===== config.mk =====
export PLATFORM = ihp-sg13g2
export DESIGN_NAME = enemy_formation_ctrl_flat
export DESIGN_NICKNAME = d
export VERILOG_FILES = /design/src/rtl/enemy_formation_ctrl_if.sv /design/src/rtl/enemy_formation_ctrl.sv /design/src/flat_wrapper.sv
export SDC_FILE = /design/constraint.sdc
export NUM_CORES = 1
export LEC_CHECK = 0
export ABC_AREA = 1
export BUFFER_PORTS_ARGS = -buffer_cell sg13g2_buf_4
export CAP_MARGIN = 20
export CORE_MARGIN = 25
export CORE_UTILIZATION = 55
export DETAILED_ROUTE_END_ITERATION = 10
export GPL_ROUTABILITY_DRIVEN = 0
export GPL_TIMING_DRIVEN = 0
export PLACE_DENSITY = 0.75
export SYNTH_ARGS = -nofsm -noshare
export SYNTH_HDL_FRONTEND = slang
export SYNTH_SLANG_ARGS = --single-unit
export TNS_END_PERCENT = 5

===== constraint.sdc =====
create_clock -name clk -period 2.5 [get_ports clk]
set_input_delay 0.375 -clock clk [delete_from_list [all_inputs] [get_ports clk]]
set_output_delay 0.375 -clock clk [all_outputs]
set_load 0.01 [all_outputs]

===== src/rtl/enemy_formation_ctrl_if.sv =====
// rtl/enemy_formation_ctrl_if.sv - bullet hit query req/ack channel
interface enemy_formation_ctrl_if;
  logic       hitReq;
  logic [9:0] hitX;
  logic [9:0] hitY;
  logic       hitAck;
  logic       hitValid;
  logic [2:0] hitIdx;

  modport master (output hitReq, hitX, hitY, input hitAck, hitValid, hitIdx);
  modport slave  (input hitReq, hitX, hitY, output hitAck, hitValid, hitIdx);
endinterface


===== src/rtl/enemy_formation_ctrl.sv =====
// rtl/enemy_formation_ctrl.sv - 7-enemy formation march, bounce/drop and hit resolution
module enemy_formation_ctrl #(
  parameter int STEP_X          = 2,
  parameter int STEP_Y          = 8,
  parameter int FRAMES_PER_STEP = 4,
  parameter int X_MAX           = 440,
  parameter int Y_MAX           = 200
) (
  input  logic                   clk,
  input  logic                   reset,
  input  logic                   frameTick,
  input  logic                   start,
  enemy_formation_ctrl_if.slave  hit,
  output logic [9:0]             posX,
  output logic [9:0]             posY,
  output logic [6:0]             alive,
  output logic                   allDead,
  output logic                   reachedBottom
);
  localparam int CW = (FRAMES_PER_STEP > 1) ? $clog2(FRAMES_PER_STEP) : 1;
  localparam logic [CW-1:0] CNT_LAST = CW'(FRAMES_PER_STEP - 1);
  localparam logic [10:0] SX = 11'(STEP_X);
  localparam logic [10:0] SY = 11'(STEP_Y);
  localparam logic [10:0] XM = 11'(X_MAX);
  localparam logic [10:0] YM = 11'(Y_MAX);

  typedef enum logic [1:0] {S_IDLE, S_MARCH, S_DONE} state_t;

  state_t        state_q, state_d;
  logic [9:0]    pos_x_q, pos_x_d, pos_y_q, pos_y_d;
  logic [6:0]    alive_q, alive_d;
  logic          dir_q, dir_d;
  logic [CW-1:0] cnt_q, cnt_d;
  logic          cap_pend_q, cap_pend_d, cap_kill_q, cap_kill_d;
  logic [9:0]    hx_q, hx_d, hy_q, hy_d;
  logic          ack_q, ack_d, valid_q, valid_d;
  logic [2:0]    idx_q, idx_d;
  logic          dead_q, dead_d, bottom_q, bottom_d;

  logic          found;
  logic [2:0]    found_idx;
  logic [10:0]   bx, by, cx, cy;
  logic          hit_ok;

  // Scan from the top index down so the lowest alive index wins.
  always_comb begin
    found     = 1'b0;
    found_idx = 3'd0;
    bx        = {1'b0, hx_q};
    by        = {1'b0, hy_q};
    cy        = 11'd239 + {1'b0, pos_y_q};
    cx        = 11'd0;
    for (int i = 6; i >= 0; i--) begin
      cx = 11'd31 + 11'(24 * i) + {1'b0, pos_x_q};
      if (alive_q[i] && (bx + 11'd8 >= cx) && (bx <= cx + 11'd8) &&
          (by + 11'd8 >= cy) && (by <= cy + 11'd8)) begin
        found     = 1'b1;
        found_idx = 3'(i);
      end
    end
  end

  always_comb begin
    state_d    = state_q;
    pos_x_d    = pos_x_q;
    pos_y_d    = pos_y_q;
    alive_d    = alive_q;
    dir_d      = dir_q;
    cnt_d      = cnt_q;
    cap_pend_d = cap_pend_q;
    cap_kill_d = cap_kill_q;
    hx_d       = hx_q;
    hy_d       = hy_q;
    ack_d      = 1'b0;
    valid_d    = valid_q;
    idx_d      = idx_q;
    dead_d     = dead_q;
    bottom_d   = bottom_q;
    hit_ok     = (state_q == S_MARCH) && !cap_kill_q && !start && found;

    if (cap_pend_q) begin
      cap_pend_d = 1'b0;
      ack_d      = 1'b1;
      valid_d    = hit_ok;
      if (hit_ok) begin
        idx_d            = found_idx;
        alive_d[found_idx] = 1'b0;
      end
    end else if (hit.hitReq && !ack_q) begin
      cap_pend_d = 1'b1;
      cap_kill_d = start;
      hx_d       = hit.hitX;
      hy_d       = hit.hitY;
    end

    // dir_q: 0 = moving right, 1 = moving left
    if (state_q == S_MARCH) begin
      if (frameTick) begin
        if (cnt_q == CNT_LAST) begin
          cnt_d = '0;
          if ((!dir_q && ({1'b0, pos_x_q} + SX > XM)) || (dir_q && ({1'b0, pos_x_q} < SX))) begin
            dir_d = ~dir_q;
            if ({1'b0, pos_y_q} + SY >= YM) begin
              pos_y_d  = YM[9:0];
              bottom_d = 1'b1;
              state_d  = S_DONE;
            end else begin
              pos_y_d = pos_y_q + SY[9:0];
            end
          end else if (dir_q) begin
            pos_x_d = pos_x_q - SX[9:0];
          end else begin
            pos_x_d = pos_x_q + SX[9:0];
          end
        end else begin
          cnt_d = cnt_q + CW'(1);
        end
      end
      if (alive_q == 7'd0) begin
        dead_d  = 1'b1;
        state_d = S_DONE;
      end
    end

    if (start) begin
      pos_x_d  = '0;
      pos_y_d  = '0;
      alive_d  = 7'h7F;
      dir_d    = 1'b0;
      cnt_d    = '0;
      dead_d   = 1'b0;
      bottom_d = 1'b0;
      state_d  = S_MARCH;
    end
  end

  always_ff @(posedge clk or posedge reset) begin
    if (reset) begin
      state_q    <= S_IDLE;
      pos_x_q    <= '0;
      pos_y_q    <= '0;
      alive_q    <= '0;
      dir_q      <= 1'b0;
      cnt_q      <= '0;
      cap_pend_q <= 1'b0;
      cap_kill_q <= 1'b0;
      hx_q       <= '0;
      hy_q       <= '0;
      ack_q      <= 1'b0;
      valid_q    <= 1'b0;
      idx_q      <= '0;
      dead_q     <= 1'b0;
      bottom_q   <= 1'b0;
    end else begin
      state_q    <= state_d;
      pos_x_q    <= pos_x_d;
      pos_y_q    <= pos_y_d;
      alive_q    <= alive_d;
      dir_q      <= dir_d;
      cnt_q      <= cnt_d;
      cap_pend_q <= cap_pend_d;
      cap_kill_q <= cap_kill_d;
      hx_q       <= hx_d;
      hy_q       <= hy_d;
      ack_q      <= ack_d;
      valid_q    <= valid_d;
      idx_q      <= idx_d;
      dead_q     <= dead_d;
      bottom_q   <= bottom_d;
    end
  end

  assign hit.hitAck   = ack_q;
  assign hit.hitValid = valid_q;
  assign hit.hitIdx   = idx_q;
  assign posX          = pos_x_q;
  assign posY          = pos_y_q;
  assign alive         = alive_q;
  assign allDead       = dead_q;
  assign reachedBottom = bottom_q;
endmodule

===== src/flat_wrapper.sv =====
// flat-port wrapper written by rule: the top's interface ports become plain ports
module enemy_formation_ctrl_flat 
#(
  parameter int STEP_X          = 2,
  parameter int STEP_Y          = 8,
  parameter int FRAMES_PER_STEP = 4,
  parameter int X_MAX           = 440,
  parameter int Y_MAX           = 200
)
  (clk, reset, frameTick, start, posX, posY, alive, allDead, reachedBottom, hit_hitReq, hit_hitX, hit_hitY, hit_hitAck, hit_hitValid, hit_hitIdx);
  enemy_formation_ctrl_if hit_i ();
  input  logic clk;
  input  logic reset;
  input  logic frameTick;
  input  logic start;
  output logic [9:0] posX;
  output logic [9:0] posY;
  output logic [6:0] alive;
  output logic allDead;
  output logic reachedBottom;
  input wire logic [$bits(hit_i.hitReq)-1:0] hit_hitReq;
  input wire logic [$bits(hit_i.hitX)-1:0] hit_hitX;
  input wire logic [$bits(hit_i.hitY)-1:0] hit_hitY;
  output wire logic [$bits(hit_i.hitAck)-1:0] hit_hitAck;
  output wire logic [$bits(hit_i.hitValid)-1:0] hit_hitValid;
  output wire logic [$bits(hit_i.hitIdx)-1:0] hit_hitIdx;
  assign hit_i.hitReq = hit_hitReq;
  assign hit_i.hitX = hit_hitX;
  assign hit_i.hitY = hit_hitY;
  assign hit_hitAck = hit_i.hitAck;
  assign hit_hitValid = hit_i.hitValid;
  assign hit_hitIdx = hit_i.hitIdx;
  enemy_formation_ctrl #(.STEP_X(STEP_X), .STEP_Y(STEP_Y), .FRAMES_PER_STEP(FRAMES_PER_STEP), .X_MAX(X_MAX), .Y_MAX(Y_MAX)) u_core (.clk(clk), .reset(reset), .frameTick(frameTick), .start(start), .hit(hit_i), .posX(posX), .posY(posY), .alive(alive), .allDead(allDead), .reachedBottom(reachedBottom));
endmodule

==> results of run 1 <==
[power by group through the flow]
stage | Sequential, mW | Combinational (mW) | Clock (mW)
2_1_floorplan | 1.47 | 1.77 | 0
3_3_place_gp | 1.47 | 2.34 | 0
3_5_place_dp | 1.47 | 2.41 | 0
4_1_cts | 1.45 | 2.43 | 0.330
5_1_grt | 1.46 | 2.99 | 0.367
6_report | 1.45 | 2.70 | 0.326
[critical path, delay by kind of cell, from the launching register on]
| family | cells | cell delay (ns) |
|---|---|---|
| flops | 1 | 0.20 |
| compound gates | 3 | 0.39 |
| buf+inv | 5 | 0.46 |
| simple gates | 14 | 1.21 |
[registers in the layout, summed over array words and instances, names as in the netlist, 2 cells and up]
register           count
u_core.hx_q           10
u_core.hy_q           10
u_core.posX            9
u_core.alive           7
u_core.posY            5
u_core.hit.hitIdx      3
u_core.cnt_q           2
u_core.state_q         2
[logic make-up after synthesis]
| family | count (synthesis) | share of synthesized area |
|---|---|---|
| simple gates | 549 | 0.434 |
| buf+inv | 148 | 0.0977 |
| compound gates | 147 | 0.142 |
| flops | 55 | 0.265 |
| xor+xnor | 34 | 0.0486 |
| mux | 7 | 0.0125 |
| other cells | 1 | 0.000715 |
[layer usage]
metal	share of wire	vias to the layer above	track usage
Metal1	-	3377	-
Metal2	0.52	2840	0.244
Metal3	0.44	187	0.150
Metal4	0.047	0	0.000656
Metal5	0	-	0
[worst min path at each step]
stage                             end  cells past startpoint
floorplan           u_core.hit.hitAck                      0
global placement    u_core.hit.hitAck                      0
detailed placement  u_core.hit.hitAck                      0
CTS                 u_core.hit.hitAck                      0
global route        u_core.hit.hitAck                      0
finish              u_core.hit.hitAck                      0
[stage by stage]
| step | setup WS (ns) | hold slack (ns) |
|---|---|---|
| detailed placement | -0.0883 | 0.241 |
| global route | -0.0375 | 0.260 |
| finish | 0.124 | 0.252 |
| floorplan | 0.452 | 0.214 |
| CTS | 0.00391 | 0.254 |
| global placement | 0.0701 | 0.237 |
[synth_stat cells, drive strengths merged]
cell    count
buf        41
mux2        7
a22oi      40
xor2        4
dfrbpq     55
nand4       7
inv       107
nand2b     19
nor2      116
nor2b      14
a21oi      46
nor3       17
o21ai      56
or2         1
nand2     312
xnor2      30
a221oi      2
nand3      53
tielo       1
and2        8
a21o        3
nor4        2
[layout make-up]
class / instances / area [sq um]
repair buffers: 155 / 1620
clock buffers: 9 / 131
multi-input cells: 737 / 6610
flip-flops and latches: 55 / 2700
plain buffers: 41 / 396
inverters: 107 / 613
clock inverters: 1 / 5.44
tie cells: 6 / 43.5
fillers: 1024 / 5790
[what timing repair did]
action                     CTS  global route
pin swaps                    6            40
setup endpoints to repair   10            11
gates cloned                 0             0
gates resized for setup      5            59
setup buffers                9            60
hold buffers                 0             0
==> metrics.txt, run 1 <==
status=finished clean; power share of the combinational group=0.603; Net Sw Frac=0.423; Max transition margin=0.838; antenna violations before repair=0; Final Instance Area=12,100 sq um; peak fanout along the critical path=8; power density over cell area=370 nW/um^2; top library cells by usage in the layout, fill and taps aside=sg13g2_nand2_1, sg13g2_buf_1, sg13g2_nor2_1, sg13g2_inv_1, sg13g2_buf_4; DRC=0; routed wire length on Metal4=1160 microns; Final Cycle Share=0.950; CTS clock-pin slew for the worst setup and hold paths=0.05 ns; Fin Clk Skew=0.0128 ns; clock network fraction of design power=0.073; Critical Path Start Type=register; CORE AREA=17,900 sq um; Worst R2R End=u_core.hit.hitIdx[2]; Critical Path RT=2.61 ns; number of endpoints with negative hold slack in the final report=0; total placed cells including tap cells=1,032; worst hold-check path type=register to register; wire length reported by the detailed router=24,900 microns; Final min period=2.38 ns; post-synthesis sequential area ratio=0.265; Bufs on Longest Clock Path=2; category of the worst setup path capture point=register; slew at the pin closest to its max-slew limit=0.407 ns; max frequency=421 MHz; Internal Pwr Total=2.58 mW; leak pwr=411 nW; number of max-cap violations=0; area fraction of the dominant cell type after synthesis=0.265; amount of wire on Metal3 after detailed routing=10,800 microns; mean instance size in the synthesized netlist=10.8 sq um; vias per std cell=5.76; Data arrival, critical path=2.48 ns; final number of max-transition violations=0; list of cells traversed by the critical path=buf_8 -> nor2_2 -> nand2_2 -> buf_8 -> buf_4 -> nand2_2 -> nand2_2 -> nand2_2 -> nand2_2 -> nand2_2 -> nand3_1 -> buf_1 -> o21ai_1 -> nand3_1 -> nand3_1 -> nand2_2 -> a21oi_2 -> nor3_2 -> nand3_1 -> buf_8 -> nand2_2 -> o21ai_1; Hold Startpoint=u_core.cap_pend_q; crit-path max cell delay=0.20 ns; Max H-tree Level=3; end-of-flow core utilization=0.676; Post-layout nets=1,137; Final ANT Viol Nets=0; Critical Path Start=u_core.posX[1]; Row Count=35; instance count of the mapped netlist=941; number of register bits inferred by synthesis=55; final-report setup violation count=0; tap cell count=0; floorplan die height=186 microns; n_diodes=0; post-layout instance count excluding filler cells=1,111; die width=186 microns; TritonCTS Sinks=55; launching point of the worst reg2reg path=u_core.posX[1]; leading cell type in the layout, fill and taps excluded=sg13g2_nand2_1; area enclosed by the die boundary=34,600 sq um; Cell Area, Synth=10,200 sq um; critical-path cell with the highest stage delay=sg13g2_dfrbpq_2; global-route wire length before repair=38,500 microns; max-fanout violation count=0; termination of the worst setup path=u_core.hit.hitIdx[2]; DP HPWL=20,100 microns; overall overflow remaining after global route=0; Initial Util=0.567; Clk Tree Root Cell=sg13g2_buf_4; power share of the sequential group=0.324; Worst R2R Path Depth=22; via total after detailed routing=6,404; worst reg2reg setup slack=0.12 ns; number of buffers added by the clock tree synthesis step=9; kind of critical path=register to register; fraction of final layout cells with drive strength greater than 1=0.176; Post-DP Area=11,200 sq um; top post-synthesis cells by area=sg13g2_dfrbpq_1, sg13g2_nand2_1, sg13g2_nor2_1; number of primary I/O pins=59; total of buffers placed on input and output ports=52; routed length per placed instance=22.4 microns; TritonRoute pass-1 iters=4; clock insertion delay at the later pin of the skew report=0.24 ns; pin count of the biggest net entering global routing=9; total power of the final layout=4.48 mW; CTS tree=built; area leader, netlist=sg13g2_dfrbpq_1; switching power of the nets=1.89 mW; maximum vdd drop=8.26 mV; number of global-route vias before repair=5,949; number of warnings issued by yosys=1; crit-path most repeated cell=sg13g2_nand2_2; First DRT Iteration DRCs=408; area growth from synthesis to layout=19.3%; Metal2 wire length=12,900 microns; Total Neg Setup Slack=0 ns; Overall Global Routing Usage=0.0961; unique cell type count in the Yosys netlist=32
No activity file was read; power rests on OpenSTA's default activity.
==> run 2: changes to the inputs <==
--- a/config.mk
+++ b/config.mk
@@ -9,11 +9,11 @@
 export BUFFER_PORTS_ARGS = -buffer_cell sg13g2_buf_4
 export CAP_MARGIN = 20
 export CORE_MARGIN = 25
-export CORE_UTILIZATION = 55
+export CORE_UTILIZATION = 60
 export DETAILED_ROUTE_END_ITERATION = 10
 export GPL_ROUTABILITY_DRIVEN = 0
-export GPL_TIMING_DRIVEN = 0
-export PLACE_DENSITY = 0.75
+export GPL_TIMING_DRIVEN = 1
+export PLACE_DENSITY = 0.83
 export SYNTH_ARGS = -nofsm -noshare
 export SYNTH_HDL_FRONTEND = slang
 export SYNTH_SLANG_ARGS = --single-unit
==> run 2 against run 1 <==
Compared with the run above:
- flip-flop and latch count stayed put
- die area is 6.1% lower
- combinational power is 13% lower
- setup slack better by 0.068 ns
- sequential power is 3% higher
- worst hold slack better by 0.016 ns
- critical path depth stayed put
- via count is 2.9% lower
- utilization is 0.13 points lower
- cell count is 6.7% lower
- sequential share of layout area is 1.7 points higher
- critical endpoint is now u_core.alive[6]
==> metrics.txt, run 2 (synthesis gave the netlist of run 1 again) <==
pin count of the biggest net entering global routing=9; vias per std cell=5.99; number of max-cap violations=0; kind of critical path=register to register; Overall Global Routing Usage=0.0920; post-layout instance count excluding filler cells=1,037; amount of wire on Metal3 after detailed routing=9300 microns; fillers=945; total placed cells including tap cells=1,011; clock insertion delay at the later pin of the skew report=0.23 ns; Metal2 wire length=11,900 microns; Initial Util=0.610; Fin Clk Skew=0.00531 ns; CTS tree=built; family with the most delay on the worst path=simple AND/OR/NAND/NOR gates; end-of-flow core utilization=0.675; CTS clock-pin slew for the worst setup and hold paths=0.05 ns; peak fanout along the critical path=7; TritonRoute pass-1 iters=5; crit-path max cell delay=0.22 ns; max frequency=433 MHz; hold-fix buffer count after cts=0; floorplan die height=180 microns; Critical Path Start Type=register; Final min period=2.31 ns; buffer and inverter count on the worst path=1; number of primary I/O pins=59; via total after detailed routing=6,216; worst hold-check path type=register to register; Data arrival, critical path=2.42 ns; total area of multi-input combinational cells=6480 sq um; routed wire length on Metal4=1130 microns; final number of max-transition violations=0; DRC=0; antenna violations before repair=0; slew at the pin closest to its max-slew limit=0.647 ns; power density over cell area=370 nW/um^2; number of buffers added by the clock tree synthesis step=9; CORE AREA=16,700 sq um; Critical Path RT=2.61 ns; global-route wire length before repair=36,400 microns; leading cell type in the layout, fill and taps excluded=sg13g2_nand2_1; Bufs on Longest Clock Path=2; number of global-route vias before repair=5,933; Final ANT Viol Nets=0; top library cells by usage in the layout, fill and taps aside=sg13g2_nand2_1, sg13g2_inv_1, sg13g2_nor2_1, sg13g2_buf_1, sg13g2_buf_4; area growth from synthesis to layout=10.7%; Final Cycle Share=0.923; critical-path cell with the highest stage delay=sg13g2_dfrbpq_2; Max transition margin=0.742; area enclosed by the die boundary=32,400 sq um; leak pwr=386 nW; tap cell count=0; Total Neg Setup Slack=0 ns; number of endpoints with negative hold slack in the final report=0; wire length reported by the detailed router=22,400 microns; First DRT Iteration DRCs=431; Clk Tree Root Cell=sg13g2_buf_4; die width=180 microns; fraction of final layout cells with drive strength greater than 1=0.124; category of the worst setup path capture point=register; Post-layout nets=1,063; list of cells traversed by the critical path=nor2_2 -> nand2_2 -> nand2_2 -> nand2_2 -> nand2_2 -> nand2_2 -> nand2_1 -> nand2_1 -> nor3_1 -> nor2_1 -> a22oi_1 -> nand2_1 -> nand2b_1 -> nand2_1 -> nand2_1 -> nand2_1 -> nand2b_1 -> nand3_1 -> buf_2 -> nand3_1 -> nand2_1 -> nand2_1; overall overflow remaining after global route=0; total power of the final layout=4.16 mW; DP HPWL=18,600 microns; max-fanout violation count=0; status=finished clean; n_diodes=0; Row Count=34; routed length per placed instance=21.6 microns; final-report setup violation count=0; TritonCTS Sinks=55; sequential cell area=2700 sq um; Max H-tree Level=3; maximum vdd drop=18.6 mV; crit-path most repeated cell=sg13g2_nand2_1; total of buffers placed on input and output ports=52
run 2: where the power goes:
| group | internal, mW | switching, mW | total [mW] |
|---|---|---|---|
| logic | 0.880 | 1.46 | 2.34 |
| clock network | 0.134 | 0.192 | 0.327 |
| registers | 1.39 | 0.109 | 1.49 |
| total | 2.40 | 1.76 | 4.16 |
run 2: cell type report:
cell class,instances,share of cell area
Clock inverter,1,0.000484
Sequential cell,55,0.240
Inverter,107,0.0532
Multi-Input combinational cell,737,0.577
Clock buffer,9,0.0116
Timing Repair Buffer,122,0.114
Tie cell,6,0.00387
run 2: stage by stage:
stage,setup WS (ns),area (sq um),hold slack [ns]
3_5_place_dp,0.0251,11000,0.257
6_report,0.192,11200,0.268
4_1_cts,0.00586,11100,0.271
3_3_place_gp,0.152,11000,0.255
2_1_floorplan,0.452,10200,0.214
5_1_grt,-0.0252,11200,0.269
run 2: final timing paths:
path                                         from                end  slack [ns]  cells past startpoint
worst max-delay path               u_core.posX[1]    u_core.alive[6]        0.19                     22
worst min-delay path            u_core.cap_pend_q  u_core.hit.hitAck        0.27                      0
worst max register to register     u_core.posX[1]    u_core.alive[6]        0.19                     22
worst min register to register  u_core.cap_pend_q  u_core.hit.hitAck        0.27                      0
max in group asynchronous                   reset    u_core.alive[2]        1.48                      4
min in group asynchronous                   reset  u_core.hit.hitAck        0.49                      2
run 2: repair_timing:
| item | CTS | global route |
|---|---|---|
| resized for setup | 0 | 10 |
| setup buffers | 0 | 16 |
| setup endpoints to repair | 0 | 10 |
run 2: metal layers:
| layer | GRT usage | share of wire |
|---|---|---|
| Metal2 | 0.246 | 0.53 |
| Metal3 | 0.134 | 0.42 |
| Metal4 | 0.000678 | 0.051 |
| Metal5 | 0 | 0.0015 |
==> run 3: changes to the inputs <==
--- a/config.mk
+++ b/config.mk
@@ -9,11 +9,12 @@
 export BUFFER_PORTS_ARGS = -buffer_cell sg13g2_buf_4
 export CAP_MARGIN = 20
 export CORE_MARGIN = 25
-export CORE_UTILIZATION = 60
+export CORE_UTILIZATION = 55
+export CTS_CLUSTER_DIAMETER = 30
 export DETAILED_ROUTE_END_ITERATION = 10
 export GPL_ROUTABILITY_DRIVEN = 0
 export GPL_TIMING_DRIVEN = 1
-export PLACE_DENSITY = 0.83
+export PLACE_DENSITY = 0.77
 export SYNTH_ARGS = -nofsm -noshare
 export SYNTH_HDL_FRONTEND = slang
 export SYNTH_SLANG_ARGS = --single-unit
==> run 3 against run 2 <==
Compared with the run above:
- non-clock buffer count is 4 higher
- sequential share of layout area about the same
- critical endpoint is now u_core.alive[2]
- worst hold slack better by 0.0022 ns
- clock skew rose by 0.0029 ns
- via count is 1.8% lower
- first-iteration DRC count rose by 0.70%
- critical path depth decreased by 3
- maximum frequency hardly changed
- flip-flop and latch count did not move
- design area grew 0.11%
- total power is essentially flat
- setup slack is essentially flat
- largest power group unchanged
==> metrics.txt, run 3 (synthesis gave the netlist of run 1 again) <==
Overall Global Routing Usage=0.0893; Data arrival, critical path=2.42 ns; routed length per placed instance=21.6 microns; TritonCTS Sinks=55; fraction of final layout cells with drive strength greater than 1=0.125; power share of the combinational group=0.561; power density over cell area=369 nW/um^2; leak pwr=455 nW; kind of critical path=register to register; final number of max-transition violations=0; routed wire length on Metal4=902 microns; First DRT Iteration DRCs=434; Final ANT Viol Nets=0; via total after detailed routing=6,106; worst slack after detailed placement=0.0203 ns; die width=186 microns; number of buffers added by the clock tree synthesis step=9; area growth from synthesis to layout=10.9%; clock network fraction of design power=0.079; vias per std cell=5.87; Max transition margin=0.734; number of max-cap violations=0; CTS clock-pin slew for the worst setup and hold paths=0.06 ns; total placed cells including tap cells=1,016; n_diodes=0; max frequency=433 MHz; switching power of the nets=1.75 mW; maximum vdd drop=14.1 mV; wire length reported by the detailed router=22,500 microns; area enclosed by the die boundary=34,600 sq um; Post-DP Area=11,000 sq um; post-route setup slack=0.192 ns; post-layout instance count excluding filler cells=1,041; Internal Pwr Total=2.41 mW; Row Count=35; total of buffers placed on input and output ports=52; Metal2 wire length=11,900 microns; leading cell type in the layout, fill and taps excluded=sg13g2_nand2_1; number of endpoints with negative hold slack in the final report=0; CORE AREA=17,900 sq um; slew at the pin closest to its max-slew limit=0.667 ns; worst hold margin=0.270 ns; Critical Path RT=2.62 ns; Final Instance Area=11,300 sq um; antenna violations before repair=0; Clk Tree Root Cell=sg13g2_buf_4; peak fanout along the critical path=7; TritonRoute pass-1 iters=5; clock insertion delay at the later pin of the skew report=0.24 ns; fillers=1,054; Final Cycle Share=0.923; worst hold-check path type=register to register; status=finished clean; Post-layout nets=1,067; pin count of the biggest net entering global routing=9; Fin Clk Skew=0.00818 ns; Critical Path Start Type=register; amount of wire on Metal3 after detailed routing=9700 microns; Initial Util=0.567; DRC=0; overall overflow remaining after global route=0; number of global-route vias before repair=5,970; Net Sw Frac=0.421; global-route wire length before repair=36,300 microns; floorplan die height=186 microns; Final min period=2.31 ns; DP HPWL=18,800 microns; number of primary I/O pins=59; top library cells by usage in the layout, fill and taps aside=sg13g2_nand2_1, sg13g2_nor2_1, sg13g2_inv_1, sg13g2_buf_1, sg13g2_buf_4; Total Neg Setup Slack=0 ns; category of the worst setup path capture point=register; max-fanout violation count=0; Bufs on Longest Clock Path=2; hold-fix buffer count after cts=0; power share of the sequential group=0.360; CTS tree=built; final-report setup violation count=0; Max H-tree Level=3; tap cell count=0
run 3: changes by cell type in the layout (fill, tap and decap cells not counted), sizes merged:
cell,delta
buf,+4
run 3: path summary, 6_finish.rpt:
kind                                        start                end  slack, ns  depth (start not counted)
worst max-delay path               u_core.hx_q[5]    u_core.alive[2]       0.19                         19
worst max register to register     u_core.hx_q[5]    u_core.alive[2]       0.19                         19
worst min register to register  u_core.cap_pend_q  u_core.hit.hitAck       0.27                          0
worst min-delay path            u_core.cap_pend_q  u_core.hit.hitAck       0.27                          0
min in group asynchronous                   reset  u_core.state_q[0]       0.47                          2
max in group asynchronous                   reset     u_core.posX[2]       1.48                          4
run 3: cell type report:
| type | instances | area, sq um | share of cell area |
|---|---|---|---|
| tie | 6 | 43.5 | 0.00387 |
| clock buffer | 9 | 131 | 0.0116 |
| sequential | 55 | 2700 | 0.240 |
| clock inverter | 1 | 5.44 | 0.000483 |
| timing repair buffer | 126 | 1300 | 0.116 |
| inverter | 107 | 599 | 0.0532 |
| multi-input combinational | 737 | 6480 | 0.575 |
run 3: power groups by stage:
stage	registers, mW	clock network [mW]	logic [mW]
floorplan	1.47	0	1.77
global placement	1.51	0	2.24
detailed placement	1.51	0	2.26
CTS	1.49	0.339	2.27
global route	1.51	0.364	2.61
finish	1.49	0.328	2.33
run 3: worst max-delay path: stages, from the launching register on:
cell             delay [ns]
sg13g2_dfrbpq_1        0.26
sg13g2_nand3_1         0.23
sg13g2_nor3_2          0.21
sg13g2_nand2_1         0.11
sg13g2_nor2_1          0.11
sg13g2_inv_2           0.09
sg13g2_nand2_2         0.10
sg13g2_inv_2           0.10
sg13g2_a22oi_1         0.11
sg13g2_nand2_1         0.08
sg13g2_nand2_1         0.04
sg13g2_a21oi_1         0.08
sg13g2_nand2_2         0.06
sg13g2_nand2_1         0.07
sg13g2_nor2_2          0.09
sg13g2_nand3_1         0.18
sg13g2_buf_2           0.14
sg13g2_nand3_1         0.04
sg13g2_nand2_1         0.05
sg13g2_nand2_1         0.03
run 3: what timing repair did:
| item | CTS | global route |
|---|---|---|
| endpoints found under the hold margin | 0 | 0 |
| endpoints found under the setup margin | 0 | 10 |
| setup buffers | 0 | 15 |
| resized for setup | 0 | 10 |
run 3: stage by stage:
step / total power, mW / utilization
final: 4.16 / 0.629
after floorplan: 3.24 / -
after detailed placement: 3.77 / 0.613
after global routing: 4.49 / 0.629
after global placement: 3.75 / 0.613
after CTS: 4.10 / 0.621
run 3: layer usage:
metal / GRT usage / up-vias / part of all wire
Metal1: - / 3235 / -
Metal4: 0 / 2 / 0.040
Metal3: 0.139 / 179 / 0.43
Metal2: 0.228 / 2690 / 0.53
Metal5: 0 / - / 0.000089
